===== src/rtl/clock_control_fsm.sv =====
// clock_control_fsm: push-button sequencer for the HH:MM:SS timer core (run/pause, field set, blink).
// Optional feature: define AUTO_REPEAT_EN to auto-repeat increments while btn_inc is held.
module clock_control_fsm #(
  parameter int unsigned T_REPEAT_DELAY  = 50_000_000,
  parameter int unsigned T_REPEAT_PERIOD = 10_000_000,
  parameter int unsigned T_BLINK         = 25_000_000,
  parameter int unsigned T_IDLE          = 1_000_000_000
) (
  input  logic       clk,
  input  logic       rst,
  input  logic       btn_run,
  input  logic       btn_mode,
  input  logic       btn_inc,
  output logic       start_timer,
  output logic       adjust_minutes,
  output logic       adjust_hours,
  output logic [1:0] mode,
  output logic       blink
);

  typedef enum logic [1:0] {
    ST_RUN      = 2'b00,
    ST_SET_MIN  = 2'b01,
    ST_SET_HOUR = 2'b10
  } state_t;

  localparam int BLINK_W = $clog2(T_BLINK);
  localparam int IDLE_W  = $clog2(T_IDLE);
  localparam logic [BLINK_W-1:0] BLINK_LAST = BLINK_W'(T_BLINK - 32'd1);
  localparam logic [IDLE_W-1:0]  IDLE_LAST  = IDLE_W'(T_IDLE - 32'd1);

  if (T_REPEAT_DELAY < 32'd2 || T_REPEAT_PERIOD < 32'd2 || T_BLINK < 32'd2 || T_IDLE < 32'd2) begin : g_param_check
    $error("clock_control_fsm: every timing parameter must be >= 2");
  end

  state_t state_r, next_state_s;
  logic   run_flag_r, run_flag_next_s;
  logic   run_q_r, mode_q_r, inc_q_r, hist_valid_r;
  logic   run_rise_s, mode_rise_s, inc_rise_s, any_rise_s;
  logic   in_set_s, mode_chg_s, idle_done_s, repeat_due_s, inc_req_s;
  logic [IDLE_W-1:0]  idle_cnt_r;
  logic [BLINK_W-1:0] blink_cnt_r;

  // Edge detection, next state, run flag and adjust request
  always_comb begin
    // history is not trusted in the first cycle after reset, so a held button gives no edge
    run_rise_s  = hist_valid_r & btn_run  & ~run_q_r;
    mode_rise_s = hist_valid_r & btn_mode & ~mode_q_r;
    inc_rise_s  = hist_valid_r & btn_inc  & ~inc_q_r;
    any_rise_s  = run_rise_s | mode_rise_s | inc_rise_s;
    in_set_s    = (state_r != ST_RUN);
    idle_done_s = in_set_s & (idle_cnt_r == IDLE_LAST) & ~any_rise_s & ~repeat_due_s;
    next_state_s = state_r;
    if (mode_rise_s) begin
      case (state_r)
        ST_RUN:      next_state_s = ST_SET_MIN;
        ST_SET_MIN:  next_state_s = ST_SET_HOUR;
        ST_SET_HOUR: next_state_s = ST_RUN;
        default:     next_state_s = ST_RUN;
      endcase
    end else if (idle_done_s) begin
      next_state_s = ST_RUN;
    end else begin
      next_state_s = state_r;
    end
    mode_chg_s      = (next_state_s != state_r);
    run_flag_next_s = run_flag_r ^ (run_rise_s & ~in_set_s);
    inc_req_s       = in_set_s & ~mode_rise_s & (inc_rise_s | repeat_due_s)
                      & ~(adjust_minutes | adjust_hours);
  end

`ifdef AUTO_REPEAT_EN
  localparam int unsigned HOLD_MAX = (T_REPEAT_DELAY > T_REPEAT_PERIOD) ? T_REPEAT_DELAY : T_REPEAT_PERIOD;
  localparam int HOLD_W = $clog2(HOLD_MAX);
  localparam logic [HOLD_W-1:0] DELAY_LAST  = HOLD_W'(T_REPEAT_DELAY - 32'd1);
  localparam logic [HOLD_W-1:0] PERIOD_LAST = HOLD_W'(T_REPEAT_PERIOD - 32'd1);

  logic [HOLD_W-1:0] hold_cnt_r;
  logic              hold_armed_r, repeating_r;

  // Repeat falls due after the initial delay, then once per period
  always_comb begin
    if (repeating_r) begin
      repeat_due_s = hold_armed_r & btn_inc & (hold_cnt_r == PERIOD_LAST);
    end else begin
      repeat_due_s = hold_armed_r & btn_inc & (hold_cnt_r == DELAY_LAST);
    end
  end

  // Hold counter: armed by an accepted press, dropped on release or any mode change
  always_ff @(posedge clk) begin
    if (rst) begin
      hold_armed_r <= 1'b0;
      repeating_r  <= 1'b0;
      hold_cnt_r   <= {HOLD_W{1'b0}};
    end else if (inc_rise_s & in_set_s & ~mode_chg_s) begin
      hold_armed_r <= 1'b1;
      repeating_r  <= 1'b0;
      hold_cnt_r   <= {HOLD_W{1'b0}};
    end else if (mode_chg_s | ~btn_inc) begin
      hold_armed_r <= 1'b0;
      repeating_r  <= 1'b0;
      hold_cnt_r   <= {HOLD_W{1'b0}};
    end else if (repeat_due_s) begin
      repeating_r  <= 1'b1;
      hold_cnt_r   <= {HOLD_W{1'b0}};
    end else if (hold_armed_r) begin
      hold_cnt_r   <= hold_cnt_r + HOLD_W'(1'b1);
    end else begin
      hold_cnt_r   <= hold_cnt_r;
    end
  end
`else
  assign repeat_due_s = 1'b0;
`endif

  // State, run flag, edge history, idle/blink counters and registered outputs
  always_ff @(posedge clk) begin
    if (rst) begin
      state_r        <= ST_RUN;
      run_flag_r     <= 1'b0;
      run_q_r        <= 1'b0;
      mode_q_r       <= 1'b0;
      inc_q_r        <= 1'b0;
      hist_valid_r   <= 1'b0;
      idle_cnt_r     <= {IDLE_W{1'b0}};
      blink_cnt_r    <= {BLINK_W{1'b0}};
      start_timer    <= 1'b0;
      adjust_minutes <= 1'b0;
      adjust_hours   <= 1'b0;
      mode           <= 2'b00;
      blink          <= 1'b1;
    end else begin
      run_q_r        <= btn_run;
      mode_q_r       <= btn_mode;
      inc_q_r        <= btn_inc;
      hist_valid_r   <= 1'b1;
      state_r        <= next_state_s;
      run_flag_r     <= run_flag_next_s;
      mode           <= next_state_s;
      start_timer    <= run_flag_next_s & (next_state_s == ST_RUN);
      adjust_minutes <= inc_req_s & (state_r == ST_SET_MIN);
      adjust_hours   <= inc_req_s & (state_r == ST_SET_HOUR);

      if ((next_state_s == ST_RUN) | any_rise_s | repeat_due_s) begin
        idle_cnt_r <= {IDLE_W{1'b0}};
      end else if (idle_cnt_r != IDLE_LAST) begin
        idle_cnt_r <= idle_cnt_r + IDLE_W'(1'b1);
      end else begin
        idle_cnt_r <= idle_cnt_r;
      end

      // entering a set mode or adjusting shows the field immediately and restarts the blink phase
      if (next_state_s == ST_RUN) begin
        blink       <= 1'b1;
        blink_cnt_r <= {BLINK_W{1'b0}};
      end else if (mode_chg_s | inc_req_s) begin
        blink       <= 1'b1;
        blink_cnt_r <= {BLINK_W{1'b0}};
      end else if (blink_cnt_r == BLINK_LAST) begin
        blink       <= ~blink;
        blink_cnt_r <= {BLINK_W{1'b0}};
      end else begin
        blink_cnt_r <= blink_cnt_r + BLINK_W'(1'b1);
      end
    end
  end

endmodule


===== config.mk =====
export PLATFORM = ihp-sg13g2
export DESIGN_NAME = clock_control_fsm
export DESIGN_NICKNAME = d
export VERILOG_FILES = /design/src/rtl/clock_control_fsm.sv
export SDC_FILE = /design/constraint.sdc
export NUM_CORES = 1
export LEC_CHECK = 0
export BUFFER_PORTS_ARGS = -buffer_cell sg13g2_buf_4
export CORE_MARGIN = 20
export CORE_UTILIZATION = 46
export CTS_BUF_LIST = sg13g2_buf_16
export CTS_CLUSTER_SIZE = 7
export DETAILED_ROUTE_END_ITERATION = 16
export GPL_TIMING_DRIVEN = 0
export PLACE_DENSITY = 0.72
export SLEW_MARGIN = 20
export SYNTH_ARGS = -nofsm -noshare
export SYNTH_HDL_FRONTEND = slang
export SYNTH_SLANG_ARGS = --single-unit

===== constraint.sdc =====
create_clock -name clk -period 4.4 [get_ports clk]
set_clock_uncertainty 0.2 [all_clocks]
set_input_delay 0.44 -clock clk [delete_from_list [all_inputs] [get_ports clk]]
set_output_delay 0.44 -clock clk [all_outputs]
set_load 0.1 [all_outputs]

==> results.ini, run 1 <==
[global_route]
grt_usage = 0.0544
grt_antenna_before_repair = 0
grt_first_pass_wirelength_um = 15200
grt_max_degree = 17
first_global_vias = 2632
grt-ovfl-total = 0

[placed_design]
port_buffers = 10
placed_area_sq_um = 6810
gp_congestion = 0.453
dp_hpwl_um = 6350

[floorplanning]
initial_core_util = 0.485
core.rowCount = 29
core_sq_um = 12600
die_area_sq_um = 24100
tap_cells = 0
die_width_um = 155
die_h_um = 155
io-pin-count = 11

[clocking]
cts_buffers = 17
cts_setup_buffers = 0
post_cts_resize_count = 0
cts_max_path_buffers = 2
cts_tree = done
clk_latency_ps = 210
cts_root_buffer = buf_16
cts.sinks = 66
clk_pin_slew_ps = 20
h-tree-depth = 4
ctsHoldBuffers = 0

[timing]
setup_viol = 0
timing.fmax_mhz = 535
drv_fanout = 1
tns_ps = 0
grt_setup_unrepaired = false
maxSlewHeadroom = 0.869
finalCritPeriodShare = 0.425
hold_violations = 0
worstMarginPinSlew_ps = 329
slew_violations = 0
min_period_ps = 1870

[routing]
vias = 2562
drt_wl_total_um = 8840
drt_iter0_drc = 149
ant_nets = 0
wl_per_cell_um = 19.1
drt-vias-per-instance = 5.53
drc = 0
dr.pass1.iters = 4

[critical_path]
end_kind = flop
worstSetupPathType = flop to flop
worstPathArrival_ps = 1760
crit_fanout = 8
cp-start-kind = flop
cp.required_ps = 4290

[yosys]
synth_warnings = 1
synth_cells = 347
avgSynthCellArea_sq_um = 17.6
syn-cell-area_sq_um = 6120
synth_top_area_frac = 0.528
synth-seq-area-share = 0.528
yosys-top-cells-area = dfrbpq_1 (53%), xnor2_1 (7.6%), and2_1 (4.3%), nor2_1 (4.1%), xor2_1 (4.0%)
synthDistinctLibCells = 30
yosys-top-cells-count = dfrbpq_1 (66), nor2_1 (35), xnor2_1 (32)
synth.most_common_cell = dfrbpq_1
ys_ff_latch = 66
synth_top_cell_by_area = dfrbpq_1
ys.flop_type = dfrbpq_1

[finish]
antenna-diode-count = 0
syn_to_final_growth_pct = 25.1
regMostFlops = idle_cnt_r
final_area_sq_um = 7660
reg_top3 = idle_cnt_r (30), blink_cnt_r (25), state_r (2)
layout-drive-gt1-share = 0.0842
nNetsFinal = 456
largest_reg_flops = 30
fill_cells = 643

[power]
ir_worst_vdd_mv = 2.54
power_density_nw_per_um2 = 214
p_leak_nw = 357

[status]
violations = fanout limit
status = complete, but fails checks

[min_path]
hp-class = flop to flop

[job]
cap_violations = 0

==> per-layer routing <==
layer	vias to the layer above	track usage	wire length [um]
Metal1	1401	-	-
Metal2	1110	0.141	4990
Metal3	51	0.0829	3650
Metal4	0	0.000766	199
Metal5	-	0	0
==> final cells by class <==
type | instances | area, sq um | area share
Sequential cell | 66 | 3230 | 0.422
Multi-Input combinational cell | 254 | 2660 | 0.348
Clock buffer | 17 | 771 | 0.101
Tie cell | 66 | 479 | 0.0625
Timing Repair Buffer | 20 | 218 | 0.0284
Buffer | 13 | 147 | 0.0192
Clock inverter | 14 | 76.2 | 0.00995
Inverter | 13 | 70.8 | 0.00924
==> report_power, final <==
part	switching (W)	internal (W)
combinational	0.0000214	0.00000990
clock	0.000219	0.000566
sequential	0.00000252	0.000817
total	0.000243	0.00139
==> stage by stage <==
stage / std cells / hold slack [ps] / power, W / setup slack [ps] / utilization
final: 463 / 117 / 0.00164 / 2530 / 0.606
after global routing: 463 / 140 / 0.00168 / 2430 / 0.606
after CTS: 463 / 118 / 0.00165 / 2550 / 0.606
after detailed placement: 432 / 112 / 0.000856 / 2460 / 0.539
after global placement: 422 / 104 / 0.000855 / 2670 / 0.534
after floorplan: 412 / 83.4 / 0.000848 / 2770 / -
==> final timing paths <==
path | from | endpoint | slack (ps) | cells after the start
max | idle_cnt_r[9] | idle_cnt_r[25] | 2530 | 8
min | blink_cnt_r[0] | blink_cnt_r[0] | 120 | 1
max reg2reg | idle_cnt_r[9] | idle_cnt_r[25] | 2530 | 8
min reg2reg | blink_cnt_r[0] | blink_cnt_r[0] | 120 | 1
==> worst max-delay path: stages, from the launching register on <==
cell      delay [ps]
dfrbpq_1         180
buf_1            170
nand4_1          330
or4_1            270
buf_4             90
buf_1            150
nor4_2           180
xnor2_1          130
nor2_1            50
==> cells in the final DEF, fill, tap and decap left out, drive strengths merged, types with 4 or more instances in the layout <==
master  netlist  routed
a21oi        13      13
and2         29      29
and4          8       8
buf          13      50
dfrbpq       66      66
inv          13      27
nand2        19      19
nand2b        4       4
nand3        21      21
nand4        19      19
nor2         35      35
nor2b         9       9
nor3         16      16
nor4         13      13
o21ai         6       6
tiehi         1      66
xnor2        32      32
xor2         17      17
==> logic make-up (layout without fill, tap and decap cells) <==
kind of cell	Yosys count	in the layout	synth area share
simple gates	183	183	0.284
other cells	1	66	0.00119
xor+xnor	49	49	0.116
buf+inv	26	77	0.0356
compound gates	22	22	0.0350
flops	66	66	0.528
(Power assumes the default switching activity.)
==> inputs of run 2 (changes only) <==
ABC_AREA = 1   (was not set)
PLACE_DENSITY = 0.75   (was 0.72)
clock period = 1.6 ns   (was 4.4 ns; I/O delays follow)
==> results.ini, run 2 <==
[power]
power.share.clock = 0.468
power_density_nw_per_um2 = 507
total_power_w = 0.00472
switching_share = 0.166
p_int_w = 0.00394
power_switching_w = 0.000785
pwr-share-seq = 0.480
ir_worst_vdd_mv = 7.50
p_leak_nw = 245
combPwrFrac = 0.053

[floorplanning]
core.rowCount = 28
die_area_sq_um = 23000
die_h_um = 152
io-pin-count = 11
tap_cells = 0
initial_core_util = 0.488
core_sq_um = 11800
die_width_um = 152

[yosys]
synth-seq-area-share = 0.562
synth_cells = 375
syn-cell-area_sq_um = 5750
synthDistinctLibCells = 24
synth_top_cell_by_area = dfrbpq_1
yosys-top-cells-count = nor2_1 (74), dfrbpq_1 (66), inv_1 (54), nor3_1 (54), nand2_1 (44)
yosys-top-cells-area = dfrbpq_1 (56%), nor2_1 (9.3%), nor3_1 (8.5%), nand2_1 (5.6%), inv_1 (5.1%)
synth.most_common_cell = nor2_1
synth_warnings = 1
avgSynthCellArea_sq_um = 15.3
synth_top_area_frac = 0.562
ys.flop_type = dfrbpq_1
ys_ff_latch = 66

[min_path]
hp-start = btn_inc
hold_path_end = adjust_hours
hold_depth = 5
hp-class = input port to flop

[critical_path]
cpMaxStageDelayCell = o21ai_1
r2r-start = idle_cnt_r[18]
cp-start-kind = flop
slowest_delay_ps = 210
end_kind = flop
crit_chain = nor2_1 -> nand2_2 -> nor2_2 -> nand3_1 -> buf_1 -> nand2b_2 -> o21ai_1 -> o21ai_1 -> o21ai_1 -> and2_2 -> nor2_2 -> nand2_2 -> nor2b_2 -> inv_4 -> buf_8 -> buf_16 -> nor3_2
r2r_setup_slack_ps = -520
worstSetupPathType = flop to flop
cp.required_ps = 1490
crit_fanout = 8
worstReg2RegEnd = blink_cnt_r[11]
crit_top_cell = o21ai_1
r2r_cells = 17
worstPathArrival_ps = 2010

[placed_design]
placed_area_sq_um = 6610
port_buffers = 9
gp_congestion = 0.461
dp_hpwl_um = 6230
post-place-ws_ps = -760
dp_cells = 455

[timing]
worstMarginPinSlew_ps = 230
tns_ps = -27210
hold_violations = 0
drv_fanout = 1
setup_ws_ps = -518
maxSlewHeadroom = 0.908
finalCritPeriodShare = 1.32
min_period_ps = 2120
timing.fmax_mhz = 472
slew_violations = 0
grt_setup_unrepaired = true
setup_viol = 59

[global_route]
grt_usage = 0.0755
grt_antenna_before_repair = 0
grt_max_degree = 17
first_global_vias = 3247
grt_first_pass_wirelength_um = 20000
grt-ovfl-total = 0

[routing]
drt-vias-per-instance = 5.58
wl_metal2_um = 8190
drt_wl_total_um = 14600
dr.pass1.iters = 5
wl_per_cell_um = 23.1
vias = 3526
wl_metal3_um = 4880
ant_nets = 0
drt_iter0_drc = 257
wl_metal4_um = 1500
drc = 0

[clocking]
clk_pin_slew_ps = 20
cts.sinks = 66
cts_root_buffer = buf_16
clk_latency_ps = 210
h-tree-depth = 4
cts_max_path_buffers = 2
cts_tree = done
cts_buffers = 17

[status]
status = complete, but fails checks
violations = fanout limit, setup timing

[finish]
regMostFlops = idle_cnt_r
multiInputGateArea_sq_um = 2690
mostFrequentLayoutCell = buf_1
reg_top3 = idle_cnt_r (30), blink_cnt_r (25), state_r (2)
final-instance-count-excl-fill = 632
final_cell_mix = buf_1 (122), tiehi (66), inv_1 (59)
seq_area_sq_um = 3290
layout-drive-gt1-share = 0.335
nNetsFinal = 624
antenna-diode-count = 0
syn_to_final_growth_pct = 62.0
fill_cells = 390
largest_reg_flops = 30
final_area_sq_um = 9320

[job]
cap_violations = 0

==> run 2: changes by cell type in the layout (fill, tap and decap cells not counted), sizes merged, moves of 12 or more <==
cell and delta:
nand4 -12, inv +42, nor2 +39, xnor2 -30
and2 -23, xor2 -15, nor3 +41, buf +128
nand2 +30
==> run 2: logic make-up after synthesis <==
logic type	count (synthesis)	synth area share
xor gates and xnor gates	4	0.0101
AOI/OAI and AO/OA	13	0.0205
buffers and inverters	59	0.0587
and+or+nand+nor	232	0.347
other	1	0.00126
DFF	66	0.562
==> run 2: how the worst max path moves through the flow <==
stage,from,cells after the start,slack (ps),end
CTS,idle_cnt_r[0],14,-280,idle_cnt_r[22]
detailed placement,idle_cnt_r[14],14,-760,idle_cnt_r[7]
floorplan,blink_cnt_r[0],16,-200,blink_cnt_r[21]
global placement,blink_cnt_r[0],16,-420,blink_cnt_r[21]
finish,idle_cnt_r[18],17,-520,blink_cnt_r[11]
global route,idle_cnt_r[18],17,-620,blink_cnt_r[9]
==> run 2: power by group through the flow <==
stage,clock (W),sequential [W],combinational (W)
after floorplan,0,0.00229,0.0000793
after global placement,0,0.00228,0.000119
after detailed placement,0,0.00228,0.000127
after CTS,0.00219,0.00226,0.000190
after global routing,0.00228,0.00227,0.000264
final,0.00221,0.00227,0.000248
==> run 2: worst max-delay path: cells and delay by family, from the launching register on <==
family          cells  cell delay [ps]
compound gates      3              430
buf+inv             4              320
flops               1              180
simple gates       10              870
==> run 2: final cells by class <==
cell class,count,share of cell area
buffer,5,0.0179
tie,66,0.0514
sequential,66,0.353
clock inverter,15,0.00876
inverter,54,0.0343
multi-input combinational,249,0.288
timing repair buffer,160,0.164
clock buffer,17,0.0827
==> run 2: repair_timing <==
item	4_1_cts	5_1_grt
gates resized for setup	64	87
cloned	0	0
setup endpoints to repair	57	59
setup buffers	151	38
endpoints found under the hold margin	3	0
hold buffers	4	0
pin swaps	34	35
==> run 2: per-layer routing <==
layer   vias to the layer above  global-route usage  part of all wire
Metal5                        -                   0           0.00041
Metal4                        2             0.00570              0.10
Metal3                      221              0.0933              0.33
Metal2                     1611               0.220              0.56
Metal1                     1692                   -                 -
==> run 2: through the flow <==
step | hold slack, ps | util
after CTS | 8.31 | 0.750
final | 53.3 | 0.791
after global placement | 58.7 | 0.557
after floorplan | 49.1 | -
after global routing | 72.7 | 0.791
after detailed placement | 60.0 | 0.560
==> inputs of run 3 (changes only) <==
ABC_AREA = not set   (was 1)
SLEW_MARGIN = not set   (was 20)
==> results.ini, run 3 (synthesis results as in run 1) <==
[status]
status = complete, but fails checks
violations = fanout limit

[timing]
drv_fanout = 1
maxSlewHeadroom = 0.852
min_period_ps = 1540
worstMarginPinSlew_ps = 372
finalCritPeriodShare = 0.963
slew_violations = 0
hold_violations = 0
timing.fmax_mhz = 649
setup_ws_ps = 58.8
setup_viol = 0
hold_ws_ps = 121

[finish]
fin_util = 0.650
antenna-diode-count = 0
final-instance-count-excl-fill = 506
final_cell_mix = tiehi (66), dfrbpq_1 (57), buf_1 (39)
mostFrequentLayoutCell = tiehi
regMostFlops = idle_cnt_r
syn_to_final_growth_pct = 34.2
reg_top3 = idle_cnt_r (30), blink_cnt_r (25), state_r (2)
layout-drive-gt1-share = 0.136
nNetsFinal = 499
largest_reg_flops = 30

[min_path]
hp-class = flop to flop

[floorplanning]
core.rowCount = 29
tap_cells = 0
io-pin-count = 11
core_sq_um = 12600
die_width_um = 155
die_h_um = 155
die_area_sq_um = 24100
initial_core_util = 0.485

[global_route]
first_global_vias = 2716
grt_antenna_before_repair = 0
grt_usage = 0.0574
grt-ovfl-total = 0
grt_first_pass_wirelength_um = 15800
grt_max_degree = 17

[routing]
vias = 2797
wl_metal3_um = 3930
drt_iter0_drc = 143
wl_metal4_um = 452
drc = 0
drt-vias-per-instance = 5.53
drt_wl_total_um = 10100
wl_per_cell_um = 19.9
dr.pass1.iters = 4
wl_metal2_um = 5690
ant_nets = 0

[power]
switching_share = 0.149
ir_worst_vdd_mv = 8.98
total_power_w = 0.00452
power.share.clock = 0.478
power_density_nw_per_um2 = 550
pwr-share-seq = 0.499
p_int_w = 0.00384
combPwrFrac = 0.023
p_leak_nw = 337
power_switching_w = 0.000675

[clocking]
cts_buffers = 17
clk_pin_slew_ps = 20
clk_latency_ps = 210
cts_root_buffer = buf_16
cts.sinks = 66
cts_tree = done
cts_max_path_buffers = 2
h-tree-depth = 4

[critical_path]
end_kind = flop
cp-start-kind = flop
cp.required_ps = 1480
worstSetupPathType = flop to flop
crit_fanout = 8
worstPathArrival_ps = 1420

[placed_design]
dp_hpwl_um = 6540
dp_cells = 432
post-place-ws_ps = -210
port_buffers = 10
gp_congestion = 0.453

[job]
cap_violations = 0

[run 3: changes by cell type in the layout (fill, tap and decap cells not counted), sizes merged, moves of 15 or more]
cell,before,now
and2,6,29
buf,178,85
inv,69,27
nand2,49,19
nor2,74,35
nor3,57,16
xnor2,2,32
xor2,2,17
[run 3: per-layer routing]
layer / up-vias / global-route usage / share of wire
Metal5: - / 0 / 0
Metal4: 0 / 0.00364 / 0.045
Metal3: 87 / 0.0809 / 0.39
Metal2: 1225 / 0.155 / 0.56
Metal1: 1485 / - / -
[run 3: metrics by stage]
step	setup TNS (ps)	instance area (sq um)
6_report	0	8210
5_1_grt	-1060	8210
4_1_cts	0	7910
3_5_place_dp	-5630	6810
3_3_place_gp	-49.0	6740
2_1_floorplan	0	6600
[run 3: power groups by stage]
stage / sequential (W) / combinational [W] / clock (W)
after floorplan: 0.00228 / 0.0000471 / 0
after global placement: 0.00227 / 0.0000802 / 0
after detailed placement: 0.00227 / 0.0000833 / 0
after CTS: 0.00226 / 0.0000938 / 0.00218
after global routing: 0.00226 / 0.000115 / 0.00226
final: 0.00226 / 0.000104 / 0.00216
[run 3: final timing paths]
kind / cells after the start / to / start / slack [ps]
setup / recovery: 8 / idle_cnt_r[17] / idle_cnt_r[10] / 60
hold / removal: 2 / idle_cnt_r[29] / idle_cnt_r[29] / 120
setup reg to reg: 8 / idle_cnt_r[17] / idle_cnt_r[10] / 60
hold reg to reg: 2 / idle_cnt_r[29] / idle_cnt_r[29] / 120
[run 3: cell type report]
type	count	area [sq um]
fillers	581	4410
flip-flops and latches	66	3250
multi-input cells	254	2750
clock buffers	17	771
repair buffers	64	686
tie cells	66	479
plain buffers	12	132
clock inverters	14	76.2
inverters	13	70.8
[run 3: worst max-delay path, cell delays in order (launching register included)]
cell and delay (ps):
dfrbpq_1 270, nand4_1 200, buf_1 130, nor4_2 150, buf_2 140, buf_1 80, nand2_1 70, xnor2_1 110
nor2_1 60
[run 3: what timing repair did]
| action | 4_1_cts | 5_1_grt |
|---|---|---|
| endpoints found under the setup margin | 41 | 41 |
| endpoints found under the hold margin | 8 | 0 |
| gates cloned | 0 | 0 |
| gates resized for setup | 9 | 24 |
| pin swaps | 9 | 14 |
| hold buffers | 8 | 0 |
| setup buffers | 11 | 25 |
